===== config.mk =====
export PLATFORM = ihp-sg13g2
export DESIGN_NAME = vend_dispense_scheduler_flat
export DESIGN_NICKNAME = d
export VERILOG_FILES = /design/src/rtl/vend_dispense_scheduler_if.sv /design/src/rtl/vend_dispense_scheduler.sv /design/src/flat_wrapper.sv
export SDC_FILE = /design/constraint.sdc
export NUM_CORES = 1
export LEC_CHECK = 0
export ABC_AREA = 1
export ABC_CLOCK_PERIOD_IN_PS = 1800
export BUFFER_PORTS_ARGS = -buffer_cell sg13g2_buf_2
export CAP_MARGIN = 20
export CELL_PAD_IN_SITES_DETAIL_PLACEMENT = 0
export CELL_PAD_IN_SITES_GLOBAL_PLACEMENT = 2
export CORE_MARGIN = 20
export CORE_UTILIZATION = 35
export CTS_CLUSTER_SIZE = 7
export DETAILED_ROUTE_END_ITERATION = 16
export MAX_ROUTING_LAYER = Metal4
export PLACE_DENSITY_LB_ADDON = 0.12
export SYNTH_ARGS = -nofsm -noshare
export SYNTH_HDL_FRONTEND = slang
export SYNTH_SLANG_ARGS = --single-unit

===== constraint.sdc =====
create_clock -name clk -period 1.8 [get_ports clk]
set_clock_uncertainty 0.15 [all_clocks]
set_input_delay 0.36 -clock clk [delete_from_list [all_inputs] [get_ports clk]]
set_output_delay 0.36 -clock clk [all_outputs]
set_load 0.02 [all_outputs]

===== src/rtl/vend_dispense_scheduler_if.sv =====
// Handshake and status bundle between the two front-panel requesters and
// the dispense scheduler. The requester side drives the requests; the
// scheduler drives the grants, the motor, the coin hopper and the stock levels.
interface vend_dispense_scheduler_if;
    logic       req_a;
    logic [1:0] prod_a;
    logic [4:0] chg_a;
    logic       req_b;
    logic [1:0] prod_b;
    logic [4:0] chg_b;
    logic       refill;
    logic       gnt_a;
    logic       gnt_b;
    logic       rej_a;
    logic       rej_b;
    logic       done_a;
    logic       done_b;
    logic       motor_en;
    logic [1:0] motor_sel;
    logic       coin_pulse;
    logic       busy;
    logic [3:0] stock1;
    logic [3:0] stock2;

    modport master (
        output req_a, prod_a, chg_a, req_b, prod_b, chg_b, refill,
        input  gnt_a, gnt_b, rej_a, rej_b, done_a, done_b,
        input  motor_en, motor_sel, coin_pulse, busy, stock1, stock2
    );

    modport slave (
        input  req_a, prod_a, chg_a, req_b, prod_b, chg_b, refill,
        output gnt_a, gnt_b, rej_a, rej_b, done_a, done_b,
        output motor_en, motor_sel, coin_pulse, busy, stock1, stock2
    );
endinterface


===== src/rtl/vend_dispense_scheduler.sv =====
// Round-robin scheduler sharing one dispenser motor and one 5 Rs coin hopper
// between two requesters. Each vend runs: motor pulse, coin-by-coin change,
// completion pulse. Per-product stock is tracked and reloaded on refill.
// Every output is a register loaded from the next-state decode so that the
// visible outputs line up with the state being entered.
module vend_dispense_scheduler #(
    parameter int DISP_CYCLES = 4,
    parameter int COIN_GAP    = 2,
    parameter int STOCK_INIT  = 2
) (
    input  logic                     clk,
    input  logic                     rst,
    vend_dispense_scheduler_if.slave bus
);

    localparam logic [2:0] S_IDLE     = 3'd0;
    localparam logic [2:0] S_REJECT   = 3'd1;
    localparam logic [2:0] S_DISPENSE = 3'd2;
    localparam logic [2:0] S_CHANGE   = 3'd3;
    localparam logic [2:0] S_GAP      = 3'd4;
    localparam logic [2:0] S_DONE     = 3'd5;

    localparam int         CNT_W     = 8;
    localparam logic [3:0] STOCK_RST = 4'(STOCK_INIT);

    logic [2:0]       r_state, w_state_next;
    logic [CNT_W-1:0] r_cnt, w_cnt_next;
    logic [2:0]       r_coins, w_coins_next;
    logic [1:0]       r_prod, w_prod_next;
    logic             r_owner_b, w_owner_b_next;
    logic             r_rr_b, w_rr_b_next;
    logic [3:0]       r_stock1, w_stock1_next;
    logic [3:0]       r_stock2, w_stock2_next;

    logic             r_gnt_a, r_gnt_b, r_rej_a, r_rej_b, r_done_a, r_done_b;
    logic             r_motor_en, r_coin_pulse, r_busy;
    logic [1:0]       r_motor_sel;

    logic             w_any_req;
    logic             w_sel_b;
    logic [1:0]       w_sel_prod;
    logic [4:0]       w_sel_chg;
    logic [2:0]       w_sel_coins;
    logic             w_prod_ok;
    logic             w_arb;
    logic             w_accept;
    logic             w_reject;

    // Arbitration: a lone request wins; on a tie the requester not served last wins.
    always_comb begin
        w_any_req   = bus.req_a | bus.req_b;
        w_sel_b     = (bus.req_a & bus.req_b) ? r_rr_b : bus.req_b;
        w_sel_prod  = w_sel_b ? bus.prod_b : bus.prod_a;
        w_sel_chg   = w_sel_b ? bus.chg_b : bus.chg_a;
        w_sel_coins = 3'(w_sel_chg / 5'd5);
        w_prod_ok   = ((w_sel_prod == 2'b01) && (r_stock1 != 4'd0)) ||
                      ((w_sel_prod == 2'b10) && (r_stock2 != 4'd0));
        w_arb       = (r_state == S_IDLE) && !bus.refill && w_any_req;
        w_accept    = w_arb && w_prod_ok;
        w_reject    = w_arb && !w_prod_ok;
    end

    // Next-state, counters, latched vend parameters and stock bookkeeping.
    always_comb begin
        w_state_next   = r_state;
        w_cnt_next     = r_cnt;
        w_coins_next   = r_coins;
        w_prod_next    = r_prod;
        w_owner_b_next = r_owner_b;
        w_rr_b_next    = r_rr_b;
        w_stock1_next  = r_stock1;
        w_stock2_next  = r_stock2;
        case (r_state)
            S_IDLE: begin
                if (bus.refill) begin
                    w_stock1_next = STOCK_RST;
                    w_stock2_next = STOCK_RST;
                end else if (w_any_req) begin
                    w_rr_b_next    = ~w_sel_b;
                    w_owner_b_next = w_sel_b;
                    if (w_prod_ok) begin
                        w_state_next = S_DISPENSE;
                        w_cnt_next   = CNT_W'(DISP_CYCLES - 1);
                        w_coins_next = w_sel_coins;
                        w_prod_next  = w_sel_prod;
                        if (w_sel_prod == 2'b01) begin
                            w_stock1_next = r_stock1 - 4'd1;
                        end else begin
                            w_stock2_next = r_stock2 - 4'd1;
                        end
                    end else begin
                        w_state_next = S_REJECT;
                    end
                end
            end
            S_REJECT: begin
                w_state_next = S_IDLE;
            end
            S_DISPENSE: begin
                if (r_cnt == '0) begin
                    w_state_next = (r_coins != 3'd0) ? S_CHANGE : S_DONE;
                end else begin
                    w_cnt_next = r_cnt - 1'b1;
                end
            end
            S_CHANGE: begin
                w_coins_next = r_coins - 3'd1;
                if (r_coins > 3'd1) begin
                    w_state_next = S_GAP;
                    w_cnt_next   = CNT_W'(COIN_GAP - 1);
                end else begin
                    w_state_next = S_DONE;
                end
            end
            S_GAP: begin
                if (r_cnt == '0) begin
                    w_state_next = S_CHANGE;
                end else begin
                    w_cnt_next = r_cnt - 1'b1;
                end
            end
            S_DONE: begin
                w_state_next = S_IDLE;
            end
            default: begin
                w_state_next = S_IDLE;
            end
        endcase
    end

    // State and bookkeeping registers; reset abandons any vend in flight.
    always_ff @(posedge clk) begin
        if (!rst) begin
            r_state   <= S_IDLE;
            r_cnt     <= '0;
            r_coins   <= 3'd0;
            r_prod    <= 2'b00;
            r_owner_b <= 1'b0;
            r_rr_b    <= 1'b0;
            r_stock1  <= STOCK_RST;
            r_stock2  <= STOCK_RST;
        end else begin
            r_state   <= w_state_next;
            r_cnt     <= w_cnt_next;
            r_coins   <= w_coins_next;
            r_prod    <= w_prod_next;
            r_owner_b <= w_owner_b_next;
            r_rr_b    <= w_rr_b_next;
            r_stock1  <= w_stock1_next;
            r_stock2  <= w_stock2_next;
        end
    end

    // Registered outputs decoded from the state being entered.
    always_ff @(posedge clk) begin
        if (!rst) begin
            r_gnt_a      <= 1'b0;
            r_gnt_b      <= 1'b0;
            r_rej_a      <= 1'b0;
            r_rej_b      <= 1'b0;
            r_done_a     <= 1'b0;
            r_done_b     <= 1'b0;
            r_motor_en   <= 1'b0;
            r_motor_sel  <= 2'b00;
            r_coin_pulse <= 1'b0;
            r_busy       <= 1'b0;
        end else begin
            r_gnt_a      <= w_accept & ~w_sel_b;
            r_gnt_b      <= w_accept & w_sel_b;
            r_rej_a      <= w_reject & ~w_sel_b;
            r_rej_b      <= w_reject & w_sel_b;
            r_done_a     <= (w_state_next == S_DONE) & ~w_owner_b_next;
            r_done_b     <= (w_state_next == S_DONE) & w_owner_b_next;
            r_motor_en   <= (w_state_next == S_DISPENSE);
            r_motor_sel  <= (w_state_next == S_DISPENSE) ? w_prod_next : 2'b00;
            r_coin_pulse <= (w_state_next == S_CHANGE);
            r_busy       <= (w_state_next != S_IDLE);
        end
    end

    assign bus.gnt_a      = r_gnt_a;
    assign bus.gnt_b      = r_gnt_b;
    assign bus.rej_a      = r_rej_a;
    assign bus.rej_b      = r_rej_b;
    assign bus.done_a     = r_done_a;
    assign bus.done_b     = r_done_b;
    assign bus.motor_en   = r_motor_en;
    assign bus.motor_sel  = r_motor_sel;
    assign bus.coin_pulse = r_coin_pulse;
    assign bus.busy       = r_busy;
    assign bus.stock1     = r_stock1;
    assign bus.stock2     = r_stock2;

endmodule


===== src/flat_wrapper.sv =====
// flat-port wrapper written by rule: the top's interface ports become plain ports
module vend_dispense_scheduler_flat 
#(
    parameter int DISP_CYCLES = 4,
    parameter int COIN_GAP    = 2,
    parameter int STOCK_INIT  = 2
)
  (clk, rst, bus_req_a, bus_prod_a, bus_chg_a, bus_req_b, bus_prod_b, bus_chg_b, bus_refill, bus_gnt_a, bus_gnt_b, bus_rej_a, bus_rej_b, bus_done_a, bus_done_b, bus_motor_en, bus_motor_sel, bus_coin_pulse, bus_busy, bus_stock1, bus_stock2);
  vend_dispense_scheduler_if bus_i ();
  input  logic clk;
  input  logic rst;
  input wire logic [$bits(bus_i.req_a)-1:0] bus_req_a;
  input wire logic [$bits(bus_i.prod_a)-1:0] bus_prod_a;
  input wire logic [$bits(bus_i.chg_a)-1:0] bus_chg_a;
  input wire logic [$bits(bus_i.req_b)-1:0] bus_req_b;
  input wire logic [$bits(bus_i.prod_b)-1:0] bus_prod_b;
  input wire logic [$bits(bus_i.chg_b)-1:0] bus_chg_b;
  input wire logic [$bits(bus_i.refill)-1:0] bus_refill;
  output wire logic [$bits(bus_i.gnt_a)-1:0] bus_gnt_a;
  output wire logic [$bits(bus_i.gnt_b)-1:0] bus_gnt_b;
  output wire logic [$bits(bus_i.rej_a)-1:0] bus_rej_a;
  output wire logic [$bits(bus_i.rej_b)-1:0] bus_rej_b;
  output wire logic [$bits(bus_i.done_a)-1:0] bus_done_a;
  output wire logic [$bits(bus_i.done_b)-1:0] bus_done_b;
  output wire logic [$bits(bus_i.motor_en)-1:0] bus_motor_en;
  output wire logic [$bits(bus_i.motor_sel)-1:0] bus_motor_sel;
  output wire logic [$bits(bus_i.coin_pulse)-1:0] bus_coin_pulse;
  output wire logic [$bits(bus_i.busy)-1:0] bus_busy;
  output wire logic [$bits(bus_i.stock1)-1:0] bus_stock1;
  output wire logic [$bits(bus_i.stock2)-1:0] bus_stock2;
  assign bus_i.req_a = bus_req_a;
  assign bus_i.prod_a = bus_prod_a;
  assign bus_i.chg_a = bus_chg_a;
  assign bus_i.req_b = bus_req_b;
  assign bus_i.prod_b = bus_prod_b;
  assign bus_i.chg_b = bus_chg_b;
  assign bus_i.refill = bus_refill;
  assign bus_gnt_a = bus_i.gnt_a;
  assign bus_gnt_b = bus_i.gnt_b;
  assign bus_rej_a = bus_i.rej_a;
  assign bus_rej_b = bus_i.rej_b;
  assign bus_done_a = bus_i.done_a;
  assign bus_done_b = bus_i.done_b;
  assign bus_motor_en = bus_i.motor_en;
  assign bus_motor_sel = bus_i.motor_sel;
  assign bus_coin_pulse = bus_i.coin_pulse;
  assign bus_busy = bus_i.busy;
  assign bus_stock1 = bus_i.stock1;
  assign bus_stock2 = bus_i.stock2;
  vend_dispense_scheduler #(.DISP_CYCLES(DISP_CYCLES), .COIN_GAP(COIN_GAP), .STOCK_INIT(STOCK_INIT)) u_core (.clk(clk), .rst(rst), .bus(bus_i));
endmodule

==> run_results.csv, run 1 <==
group,metric,value,unit
worst_setup_path,cp.required,1.76,ns
placed_design,hpwl,5790,um
detailed_routing,wl_per_cell,18.5,um
power_and_ir_drop,p_leak,385,nW
floorplanning,die_area,0.0212,mm2
logic_synthesis,synth_commonest_cells,"nand2_1, nor2_1, dfrbpq_1",
clocking,cts.sinks,37,
sta,hold_viol_final,0,
logic_synthesis,synth-compound-area-share,0.0930,
power_and_ir_drop,p_int,1.82,mW
worst_setup_path,worst-path-buf-inv,2,
sta,rsz0062_at_grt,"no",
clocking,cts_max_path_buffers,2,
power_and_ir_drop,switching_share,0.298,
global_route,grt-ovfl-total,0,
floorplanning,initial_utilization,0.364,
sta,slew_viol_final,0,
power_and_ir_drop,p_total,2.59,mW
finish,syn2layout_area_growth,20.4,%
logic_synthesis,syn-cell-area,0.00390,mm2
detailed_routing,vias,1849,
sta,setup_viol,0,
logic_synthesis,ys_ff_latch,37,
power_and_ir_drop,power.density,552,mW/mm2
placed_design,place_area,0.00455,mm2
finish,fin_area,0.00470,mm2
clocking,cts_tree,"done",
job,max_cap_viol_count,0,
global_route,grt_max_degree,9,
global_route,track_usage,0.0686,
global_route,grt-busiest-layer,"Metal2",
sta,slew_headroom,0.903,
clocking,cts_buffers,9,
finish,drive_above_1_share,0.185,
global_route,metal2_usage,0.133,
power_and_ir_drop,clkPwrFrac,0.146,
worst_setup_path,cp-start-kind,"flop",
finish,fin_nets,402,
logic_synthesis,synth_comb_area_leader,"simple AND/OR/NAND/NOR gates",
floorplanning,fp.dieH,146,um
worst_hold_path,min_path_type,"flop to flop",
worst_setup_path,crit_arrival,1.56,ns
worst_setup_path,r2r_setup_slack,0.21,ns
run_status,outcome,"finished clean",
global_route,gr-usage-metal4,0,
detailed_routing,drcViolationCount,0,
worst_setup_path,slowest_stage,"dfrbpq_1",
finish,fillerInstances,721,
floorplanning,core,0.0107,mm2
clocking,htree_levels,3,
global_route,grt_pass1_wl,11800,um
sta,period_share,0.886,
detailed_routing,drtIter0Drc,51,
clocking,cts_hold_buf,0,
finish,stdcell_count,384,
clocking,cts_resized,0,
global_route,metal3_usage,0.0721,
worst_setup_path,critPathKind,"flop to flop",
sta,worstMarginPinSlew,0.243,ns
logic_synthesis,yosysWarnings,1,
logic_synthesis,synth-xor-area-share,0.0112,
worst_setup_path,end_kind,"flop",
detailed_routing,viasPerCell,4.82,
floorplanning,rows,27,
detailed_routing,ant_nets,0,
clocking,cts_root_buf,"buf_4",
worst_setup_path,max_stage_delay,0.22,ns
worst_setup_path,critical-path-top-delay-family,"simple AND/OR/NAND/NOR gates",
global_route,grt_pass1_vias,2015,
logic_synthesis,synth.most_common_cell,"nand2_1",
logic_synthesis,synth_simple_gate_area_frac,0.365,
logic_synthesis,yosys.area.top_type,"dfrbpq_1",
sta,fin_crit,1.59,ns
floorplanning,die-width,146,um
logic_synthesis,syn_avg_cell_area,13.4,um2
clocking,clk_pin_slew,0.04,ns
detailed_routing,wirelength,7100,um
finish,num_antenna_cells,0,
floorplanning,io_pins,38,
logic_synthesis,synth.mux.area_fraction,0,
sta,drv_fanout,0,
clocking,clk_latency,0.23,ns
logic_synthesis,synth_flop_cell,"dfrbpq_1",
logic_synthesis,seq_area_frac_synth,0.464,
power_and_ir_drop,seqPwrFrac,0.542,
floorplanning,nWellTaps,0,
placed_design,io_buffer_count,37,
logic_synthesis,ys_types,25,
global_route,antenna_found_initial,0,
logic_synthesis,synthTopCellsByArea,"dfrbpq_1, nand2_1, nor2_1",
logic_synthesis,synth_top_area_share,0.464,
power_and_ir_drop,switchingPower,0.772,mW
detailed_routing,dr.pass1.iters,4,
clocking,cts_setup_buffers,0,
placed_design,place.gp.congestion,0.599,
logic_synthesis,synthCells,291,
worst_setup_path,critPathMaxFanout,5,
sta,holdWs,0.154,ns
worst_setup_path,path_cells,"nor3_2 > nand3_1 > nor2_2 > nand2_2 > nor2_2 > nand2_2 > nand2_2 > nor2_2 > nand2_2 > buf_4 > inv_4 > nor2_2 > nor2_1",
power_and_ir_drop,combPwrFrac,0.312,
sta,fmax,0.627,GHz
power_and_ir_drop,ir_drop,5.46,mV
sta,tns,0,ns
placed_design,placed_cells,372,
layer usage:
| layer | vias to the layer above | wire length, um |
|---|---|---|
| Metal5 | - | 0 |
| Metal4 | 0 | 14 |
| Metal3 | 5 | 2770 |
| Metal2 | 749 | 4310 |
| Metal1 | 1095 | - |
cells in the final DEF (no fill, tap or decap), types with 13 or more instances in the layout:
| master | n |
|---|---|
| nand2_1 | 54 |
| nor2_1 | 47 |
| buf_2 | 37 |
| dfrbpq_1 | 37 |
| tiehi | 37 |
| inv_1 | 35 |
| a21oi_1 | 25 |
| nand3_1 | 17 |
| nand2b_1 | 13 |
final timing paths:
path | from | to | depth (start not counted)
setup reg to reg | u_core.r_cnt[1]$_SDFFE_PN0P_ | u_core.r_cnt[1]$_SDFFE_PN0P_ | 13
setup / recovery | u_core.r_cnt[1]$_SDFFE_PN0P_ | u_core.r_cnt[1]$_SDFFE_PN0P_ | 13
hold / removal | u_core.r_cnt[3]$_SDFFE_PN0P_ | u_core.r_cnt[3]$_SDFFE_PN0P_ | 2
hold reg to reg | u_core.r_cnt[3]$_SDFFE_PN0P_ | u_core.r_cnt[3]$_SDFFE_PN0P_ | 2
power groups by stage:
stage	Combinational, mW	Sequential (mW)	Clock (mW)
final	0.809	1.41	0.378
after global routing	0.931	1.42	0.428
after CTS	0.826	1.41	0.399
after detailed placement	0.822	1.42	0
after global placement	0.825	1.42	0
after floorplan	0.597	1.43	0
flip-flops by register name, indices dropped and copies added (netlist names):
name,cells
u_core.bus.done_b,1
u_core.r_state,3
u_core.bus.stock2,4
u_core.bus.coin_pulse,1
u_core.r_cnt,8
u_core.bus.stock1,4
u_core.bus.done_a,1
u_core.bus.motor_en,1
u_core.bus.rej_b,1
u_core.bus.busy,1
u_core.bus.gnt_a,1
u_core.r_coins,3
u_core.r_prod,2
u_core.bus.rej_a,1
u_core.bus.motor_sel,2
u_core.bus.gnt_b,1
u_core.r_owner_b,1
u_core.r_rr_b,1
kinds of logic (layout without fill, tap and decap cells):
group / Yosys count / count (layout)
and+or+nand+nor: 171 / 171
buffers and inverters: 40 / 97
AOI/OAI and AO/OA: 39 / 39
DFF: 37 / 37
xor gates and xnor gates: 3 / 3
other: 1 / 37
layout make-up:
class	count	area [um2]	area share
clock buffers	9	131	0.0278
flip-flops and latches	37	1810	0.386
repair buffers	49	430	0.0915
tie cells	37	269	0.0572
multi-input cells	213	1830	0.390
clock inverters	3	16.3	0.00348
inverters	36	207	0.0440
worst register-to-register path: cells and delay by family (launching register included):
kind	cells	stage delay, ns
buffers and inverters	2	0.16
flip-flops	1	0.22
AND/OR/NAND/NOR	11	0.97
per-stage QoR:
step                      setup WS [ns]  utilization
final                             0.205        0.438
after global routing             0.0223        0.438
after CTS                         0.158        0.438
after detailed placement         0.0752        0.424
after global placement            0.101        0.424
after floorplan                   0.376            -
Power figures use the tool's default switching activity.
==> inputs of run 2 (changes only) <==
--- a/config.mk
+++ b/config.mk
@@ -6,7 +6,7 @@
 export NUM_CORES = 1
 export LEC_CHECK = 0
 export ABC_AREA = 1
-export ABC_CLOCK_PERIOD_IN_PS = 1800
+export ABC_CLOCK_PERIOD_IN_PS = 2029
 export BUFFER_PORTS_ARGS = -buffer_cell sg13g2_buf_2
 export CAP_MARGIN = 20
 export CELL_PAD_IN_SITES_DETAIL_PLACEMENT = 0
==> constraint.sdc (replaced) <==
create_clock -name clk -period 2.03 [get_ports clk]
set_clock_uncertainty 0.15 [all_clocks]
set_input_delay 0.406 -clock clk [delete_from_list [all_inputs] [get_ports clk]]
set_output_delay 0.406 -clock clk [all_outputs]
set_load 0.02 [all_outputs]
==> run 2 against run 1 <==
Compared with the run above:
- global-route usage shrank 0.065 points
- first-iteration DRC count shrank 12%
- core utilization shrank 0.27 points
- clock-buffer cell count is the same
- combinational power shrank 12%
- non-clock buffer count shrank 3
- critical path depth grew 2
- via count grew 1.1%
- critical path type is now input port to flop
- highest routed layer unchanged
==> run_results.csv, run 2 (same netlist as run 1, synthesis figures left out) <==
group,metric,value,unit
clocking,htree_levels,3,
worst_setup_path,crit_end,"u_core.r_cnt[6]$_SDFFE_PN0P_",
global_route,antenna_found_initial,0,
clocking,cts_resized,0,
sta,fin_crit,1.63,ns
sta,tns,0,ns
global_route,grt-ovfl-total,0,
floorplanning,die-width,146,um
finish,top_register,"u_core.r_cnt",
sta,drv_fanout,0,
finish,syn2layout_area_growth,19.6,%
finish,fin_nets,399,
finish,num_antenna_cells,0,
placed_design,post-place-ws,0.158,ns
detailed_routing,wirelength,7220,um
global_route,metal3_usage,0.0734,
clocking,clk_latency,0.23,ns
sta,slew_viol_final,0,
power_and_ir_drop,p_leak,390,nW
placed_design,io_buffer_count,37,
finish,drive_above_1_share,0.184,
placed_design,place.gp.congestion,0.601,
worst_setup_path,cp.required,1.99,ns
clocking,cts_setup_buffers,0,
global_route,grt_pass1_wl,11700,um
floorplanning,die_area,0.0212,mm2
clocking,cts_hold_buf,0,
finish,layout_commonest_cell,"nand2_1",
power_and_ir_drop,p_int,1.61,mW
floorplanning,rows,27,
sta,fmax,0.612,GHz
detailed_routing,vias,1869,
global_route,gr-usage-metal4,0,
clocking,cts_tree,"done",
detailed_routing,ant_nets,0,
clocking,cts.sinks,37,
floorplanning,fp.dieH,146,um
worst_setup_path,worstReg2RegEnd,"u_core.r_cnt[7]$_SDFFE_PN0P_",
global_route,grt_pass1_vias,1975,
sta,period_share,0.805,
sta,worstMarginPinSlew,0.231,ns
placed_design,place_area,0.00452,mm2
finish,largest_reg_flops,8,
floorplanning,nWellTaps,0,
power_and_ir_drop,clkPwrFrac,0.149,
worst_setup_path,crit_start,"bus_req_a",
power_and_ir_drop,seqPwrFrac,0.542,
detailed_routing,viasPerCell,4.91,
global_route,metal2_usage,0.129,
power_and_ir_drop,combPwrFrac,0.309,
power_and_ir_drop,ir_drop,4.93,mV
floorplanning,initial_utilization,0.364,
worst_setup_path,cp-start-kind,"input port",
worst_setup_path,critPathKind,"input port to flop",
global_route,track_usage,0.0680,
sta,slew_headroom,0.908,
placed_design,hpwl,5860,um
worst_setup_path,end_kind,"flop",
floorplanning,io_pins,38,
worst_hold_path,whs_path_depth,2,
worst_hold_path,min_path_type,"flop to flop",
floorplanning,core,0.0107,mm2
clocking,clk_pin_slew,0.04,ns
worst_setup_path,ff2ff_path_depth,13,
sta,setup_viol,0,
detailed_routing,drtIter0Drc,45,
sta,rsz0062_at_grt,"no",
finish,most-common-layout-cells,"nand2_1, nor2_1, buf_2, dfrbpq_1, tiehi",
clocking,cts_max_path_buffers,2,
clocking,cts_root_buf,"buf_4",
detailed_routing,wl_per_cell,18.9,um
worst_setup_path,critPathMaxFanout,7,
job,max_cap_viol_count,0,
detailed_routing,drcViolationCount,0,
power_and_ir_drop,switching_share,0.302,
worst_setup_path,worst_r2r_startpoint,"u_core.r_cnt[1]$_SDFFE_PN0P_",
sta,hold_viol_final,0,
clocking,cts_buffers,9,
detailed_routing,dr.pass1.iters,4,
worst_setup_path,crit_arrival,1.59,ns
finish,fin_area,0.00467,mm2
power_and_ir_drop,p_total,2.30,mW
global_route,grt-busiest-layer,"Metal2",
power_and_ir_drop,power.density,493,mW/mm2
power_and_ir_drop,switchingPower,0.696,mW
global_route,grt_max_degree,9,
worst_setup_path,r2r_setup_slack,0.42,ns
run_status,outcome,"finished clean",
sta,setup_ws,0.396,ns
[run 2: cell count changes in the layout (fill, tap and decap cells not counted), sizes merged]
cell / before / now
buf: 58 / 55
[run 2: how the worst min path moves through the flow]
stage                                   start                             end  slack [ns]
2_1_floorplan    u_core.r_cnt[3]$_SDFFE_PN0P_    u_core.r_cnt[3]$_SDFFE_PN0P_        0.13
3_3_place_gp   u_core.r_coins[2]$_SDFFE_PN0P_  u_core.r_coins[2]$_SDFFE_PN0P_        0.15
3_5_place_dp     u_core.r_cnt[3]$_SDFFE_PN0P_    u_core.r_cnt[3]$_SDFFE_PN0P_        0.15
4_1_cts          u_core.r_cnt[3]$_SDFFE_PN0P_    u_core.r_cnt[3]$_SDFFE_PN0P_        0.16
5_1_grt          u_core.r_cnt[4]$_SDFFE_PN0P_    u_core.r_cnt[4]$_SDFFE_PN0P_        0.17
6_report         u_core.r_cnt[3]$_SDFFE_PN0P_    u_core.r_cnt[3]$_SDFFE_PN0P_        0.16
[run 2: critical path, cell delays in order]
cell,delay [ns]
buf_2,0.07
nand2_2,0.05
nand2_2,0.11
nand2_1,0.07
nand2_2,0.06
nor2_1,0.09
nand2_1,0.07
nand2_1,0.07
nand2_1,0.12
nand2_2,0.10
nand2_2,0.13
buf_1,0.12
nand2_1,0.04
nand2_1,0.05
nor2_1,0.05
[run 2: layout make-up]
| type | instances | area [um2] |
|---|---|---|
| Timing Repair Buffer | 46 | 401 |
| Clock buffer | 9 | 131 |
| Fill cell | 704 | 6060 |
| Multi-Input combinational cell | 213 | 1830 |
| Clock inverter | 3 | 16.3 |
| Inverter | 36 | 207 |
| Sequential cell | 37 | 1810 |
| Tie cell | 37 | 269 |
[run 2: metrics by stage]
step | hold WS [ns] | utilization | std cells
after CTS | 0.160 | 0.435 | 381
after global placement | 0.145 | 0.421 | 369
after detailed placement | 0.146 | 0.421 | 369
after global routing | 0.175 | 0.435 | 381
final | 0.157 | 0.435 | 381
after floorplan | 0.133 | - | 327
[run 2: layer usage]
metal,vias to the layer above,wire length (um)
Metal1,1091,-
Metal2,771,4310
Metal3,7,2890
Metal4,0,21
Metal5,-,0
[run 2: power groups by stage]
stage	Clock (mW)	Combinational (mW)	Sequential (mW)
finish	0.343	0.712	1.25
global route	0.390	0.813	1.26
detailed placement	0	0.723	1.26
global placement	0	0.727	1.26
floorplan	0	0.530	1.26
CTS	0.363	0.726	1.25
==> inputs of run 3 (changes only) <==
--- a/config.mk
+++ b/config.mk
@@ -6,13 +6,13 @@
 export NUM_CORES = 1
 export LEC_CHECK = 0
 export ABC_AREA = 1
-export ABC_CLOCK_PERIOD_IN_PS = 2029
+export ABC_CLOCK_PERIOD_IN_PS = 1400
 export BUFFER_PORTS_ARGS = -buffer_cell sg13g2_buf_2
 export CAP_MARGIN = 20
 export CELL_PAD_IN_SITES_DETAIL_PLACEMENT = 0
 export CELL_PAD_IN_SITES_GLOBAL_PLACEMENT = 2
 export CORE_MARGIN = 20
-export CORE_UTILIZATION = 35
+export CORE_UTILIZATION = 32
 export CTS_CLUSTER_SIZE = 7
 export DETAILED_ROUTE_END_ITERATION = 16
 export MAX_ROUTING_LAYER = Metal4
==> constraint.sdc (replaced) <==
create_clock -name clk -period 1.4 [get_ports clk]
set_clock_uncertainty 0.15 [all_clocks]
set_input_delay 0.28 -clock clk [delete_from_list [all_inputs] [get_ports clk]]
set_output_delay 0.28 -clock clk [all_outputs]
set_load 0.02 [all_outputs]
==> run 3 against run 2 <==
Compared with the run above:
- the run now ends with negative setup slack unresolved
- power grew 65%
- cell area grew 16%
- first-iteration DRC count grew 91%
- sequential power grew 43%
- worst setup slack lost 0.42 ns
- worst hold slack lost 0.048 ns
- largest cell class unchanged
- routed wire length grew 6.9%
- register-to-register slack lost 0.44 ns
- die area grew 6.8%
==> run_results.csv, run 3 (same netlist as run 1, synthesis figures left out) <==
group,metric,value,unit
finish,multiInputGateArea,0.00205,mm2
floorplanning,rows,28,
placed_design,post-place-ws,-0.177,ns
placed_design,io_buffer_count,37,
clocking,cts_max_path_buffers,2,
detailed_routing,dr.pass1.iters,4,
worst_setup_path,end_kind,"flop",
floorplanning,nWellTaps,0,
clocking,cts_root_buf,"buf_4",
sta,drv_fanout,0,
worst_setup_path,worst_r2r_startpoint,"u_core.r_cnt[1]$_SDFFE_PN0P_",
global_route,grt_pass1_wl,12300,um
detailed_routing,wl_per_cell,17.4,um
worst_setup_path,cp.required,1.35,ns
worst_hold_path,hp-start,"rst",
clocking,cts.sinks,37,
sta,worstMarginPinSlew,0.219,ns
floorplanning,io_pins,38,
worst_setup_path,ff2ff_path_depth,11,
worst_setup_path,critPathMaxFanout,4,
clocking,cts_hold_buf,0,
finish,post-route-util,0.467,
run_status,outcome,"finished with violations",
global_route,grt_pass1_vias,2169,
power_and_ir_drop,p_total,3.80,mW
detailed_routing,viasPerCell,4.62,
worst_hold_path,min_path_type,"input port to flop",
finish,seq_area,0.00182,mm2
finish,syn2layout_area_growth,39.3,%
power_and_ir_drop,p_leak,402,nW
floorplanning,die-width,150,um
worst_setup_path,worstReg2RegEnd,"u_core.bus.motor_sel[1]$_SDFF_PN0_",
placed_design,place.gp.congestion,0.597,
power_and_ir_drop,power.density,698,mW/mm2
sta,setup_viol,4,
finish,fillerInstances,773,
clocking,cts_tree,"done",
floorplanning,die_area,0.0226,mm2
sta,rsz0062_at_grt,"yes",
finish,layout_commonest_cell,"buf_1",
detailed_routing,ant_nets,0,
placed_design,hpwl,6220,um
clocking,cts_buffers,9,
sta,slew_headroom,0.913,
finish,drive_above_1_share,0.315,
sta,period_share,1.02,
finish,most-common-layout-cells,"buf_1, buf_2, nand2_2, tiehi, dfrbpq_1",
worst_setup_path,critPathKind,"flop to flop",
global_route,grt-ovfl-total,0,
finish,num_antenna_cells,0,
detailed_routing,wirelength,7720,um
floorplanning,core,0.0116,mm2
worst_hold_path,whs_path_depth,2,
clocking,clk_latency,0.23,ns
worst_hold_path,hold-path-endpoint,"u_core.bus.stock2[1]$_SDFFE_PN1P_",
sta,setup_ws,-0.0235,ns
floorplanning,fp.dieH,150,um
finish,fin_area,0.00544,mm2
sta,slew_viol_final,0,
global_route,antenna_found_initial,0,
detailed_routing,vias,2050,
placed_design,place_area,0.00496,mm2
sta,holdWs,0.109,ns
sta,tns,-0.0501,ns
clocking,htree_levels,3,
global_route,track_usage,0.0684,
run_status,violations,"negative setup slack",
floorplanning,initial_utilization,0.335,
worst_setup_path,crit_arrival,1.38,ns
worst_setup_path,r2r_setup_slack,-0.02,ns
detailed_routing,drtIter0Drc,86,
sta,fmax,0.702,GHz
job,max_cap_viol_count,0,
finish,top_register,"u_core.r_cnt",
finish,fin_nets,462,
finish,largest_reg_flops,8,
clocking,clk_pin_slew,0.05,ns
sta,hold_viol_final,0,
global_route,grt_max_degree,9,
detailed_routing,drcViolationCount,0,
placed_design,placed_cells,425,
worst_setup_path,cp-start-kind,"flop",
power_and_ir_drop,ir_drop,7.15,mV
finish,stdcell_count,444,
sta,fin_crit,1.42,ns
## run 3: worst max path at each step
| stage | slack (ns) | endpoint | startpoint | depth (start not counted) |
|---|---|---|---|---|
| after CTS | -0.04 | u_core.bus.motor_sel[1]$_SDFF_PN0_ | u_core.r_cnt[1]$_SDFFE_PN0P_ | 11 |
| after global placement | -0.13 | u_core.bus.motor_sel[0]$_SDFF_PN0_ | bus_req_a | 13 |
| after floorplan | 0.06 | u_core.r_cnt[2]$_SDFFE_PN0P_ | bus_req_a | 13 |
| final | -0.02 | u_core.bus.motor_sel[1]$_SDFF_PN0_ | u_core.r_cnt[1]$_SDFFE_PN0P_ | 11 |
| after detailed placement | -0.18 | u_core.bus.motor_sel[1]$_SDFF_PN0_ | bus_req_a | 12 |
| after global routing | -0.16 | u_core.bus.done_a$_SDFF_PN0_ | u_core.r_cnt[1]$_SDFFE_PN0P_ | 10 |
## run 3: timing repair
item,4_1_cts,5_1_grt
setup endpoints to repair,17,31
pin swaps,1,27
resized for setup,6,62
setup buffers,3,4
## run 3: area by class of cell
class | instances | share of cell area
Multi-Input combinational cell | 213 | 0.378
Sequential cell | 37 | 0.334
Tie cell | 37 | 0.0494
Inverter | 36 | 0.0397
Timing Repair Buffer | 109 | 0.172
Clock buffer | 9 | 0.0240
Clock inverter | 3 | 0.00300
## run 3: critical path: stages, from the launching register on
cell	delay [ns]
dfrbpq_2	0.19
nor3_2	0.12
nand3_1	0.13
nor2_2	0.09
nand2_2	0.06
nor2_2	0.09
inv_2	0.07
nor2_2	0.05
nor2_1	0.05
nand2_2	0.05
nand3_1	0.15
nor2_1	0.09
## run 3: power by group
part           total [mW]  internal (mW)  switching (mW)
Sequential           1.79           1.71          0.0765
Clock               0.506          0.242           0.264
Combinational        1.50          0.648           0.856
Total                3.80           2.60            1.20
## run 3: layer usage
metal / vias up / GRT usage / routed length, um
Metal4: 0 / 0 / 24
Metal5: - / - / 0
Metal2: 832 / 0.127 / 4700
Metal1: 1212 / - / -
Metal3: 6 / 0.0758 / 3000
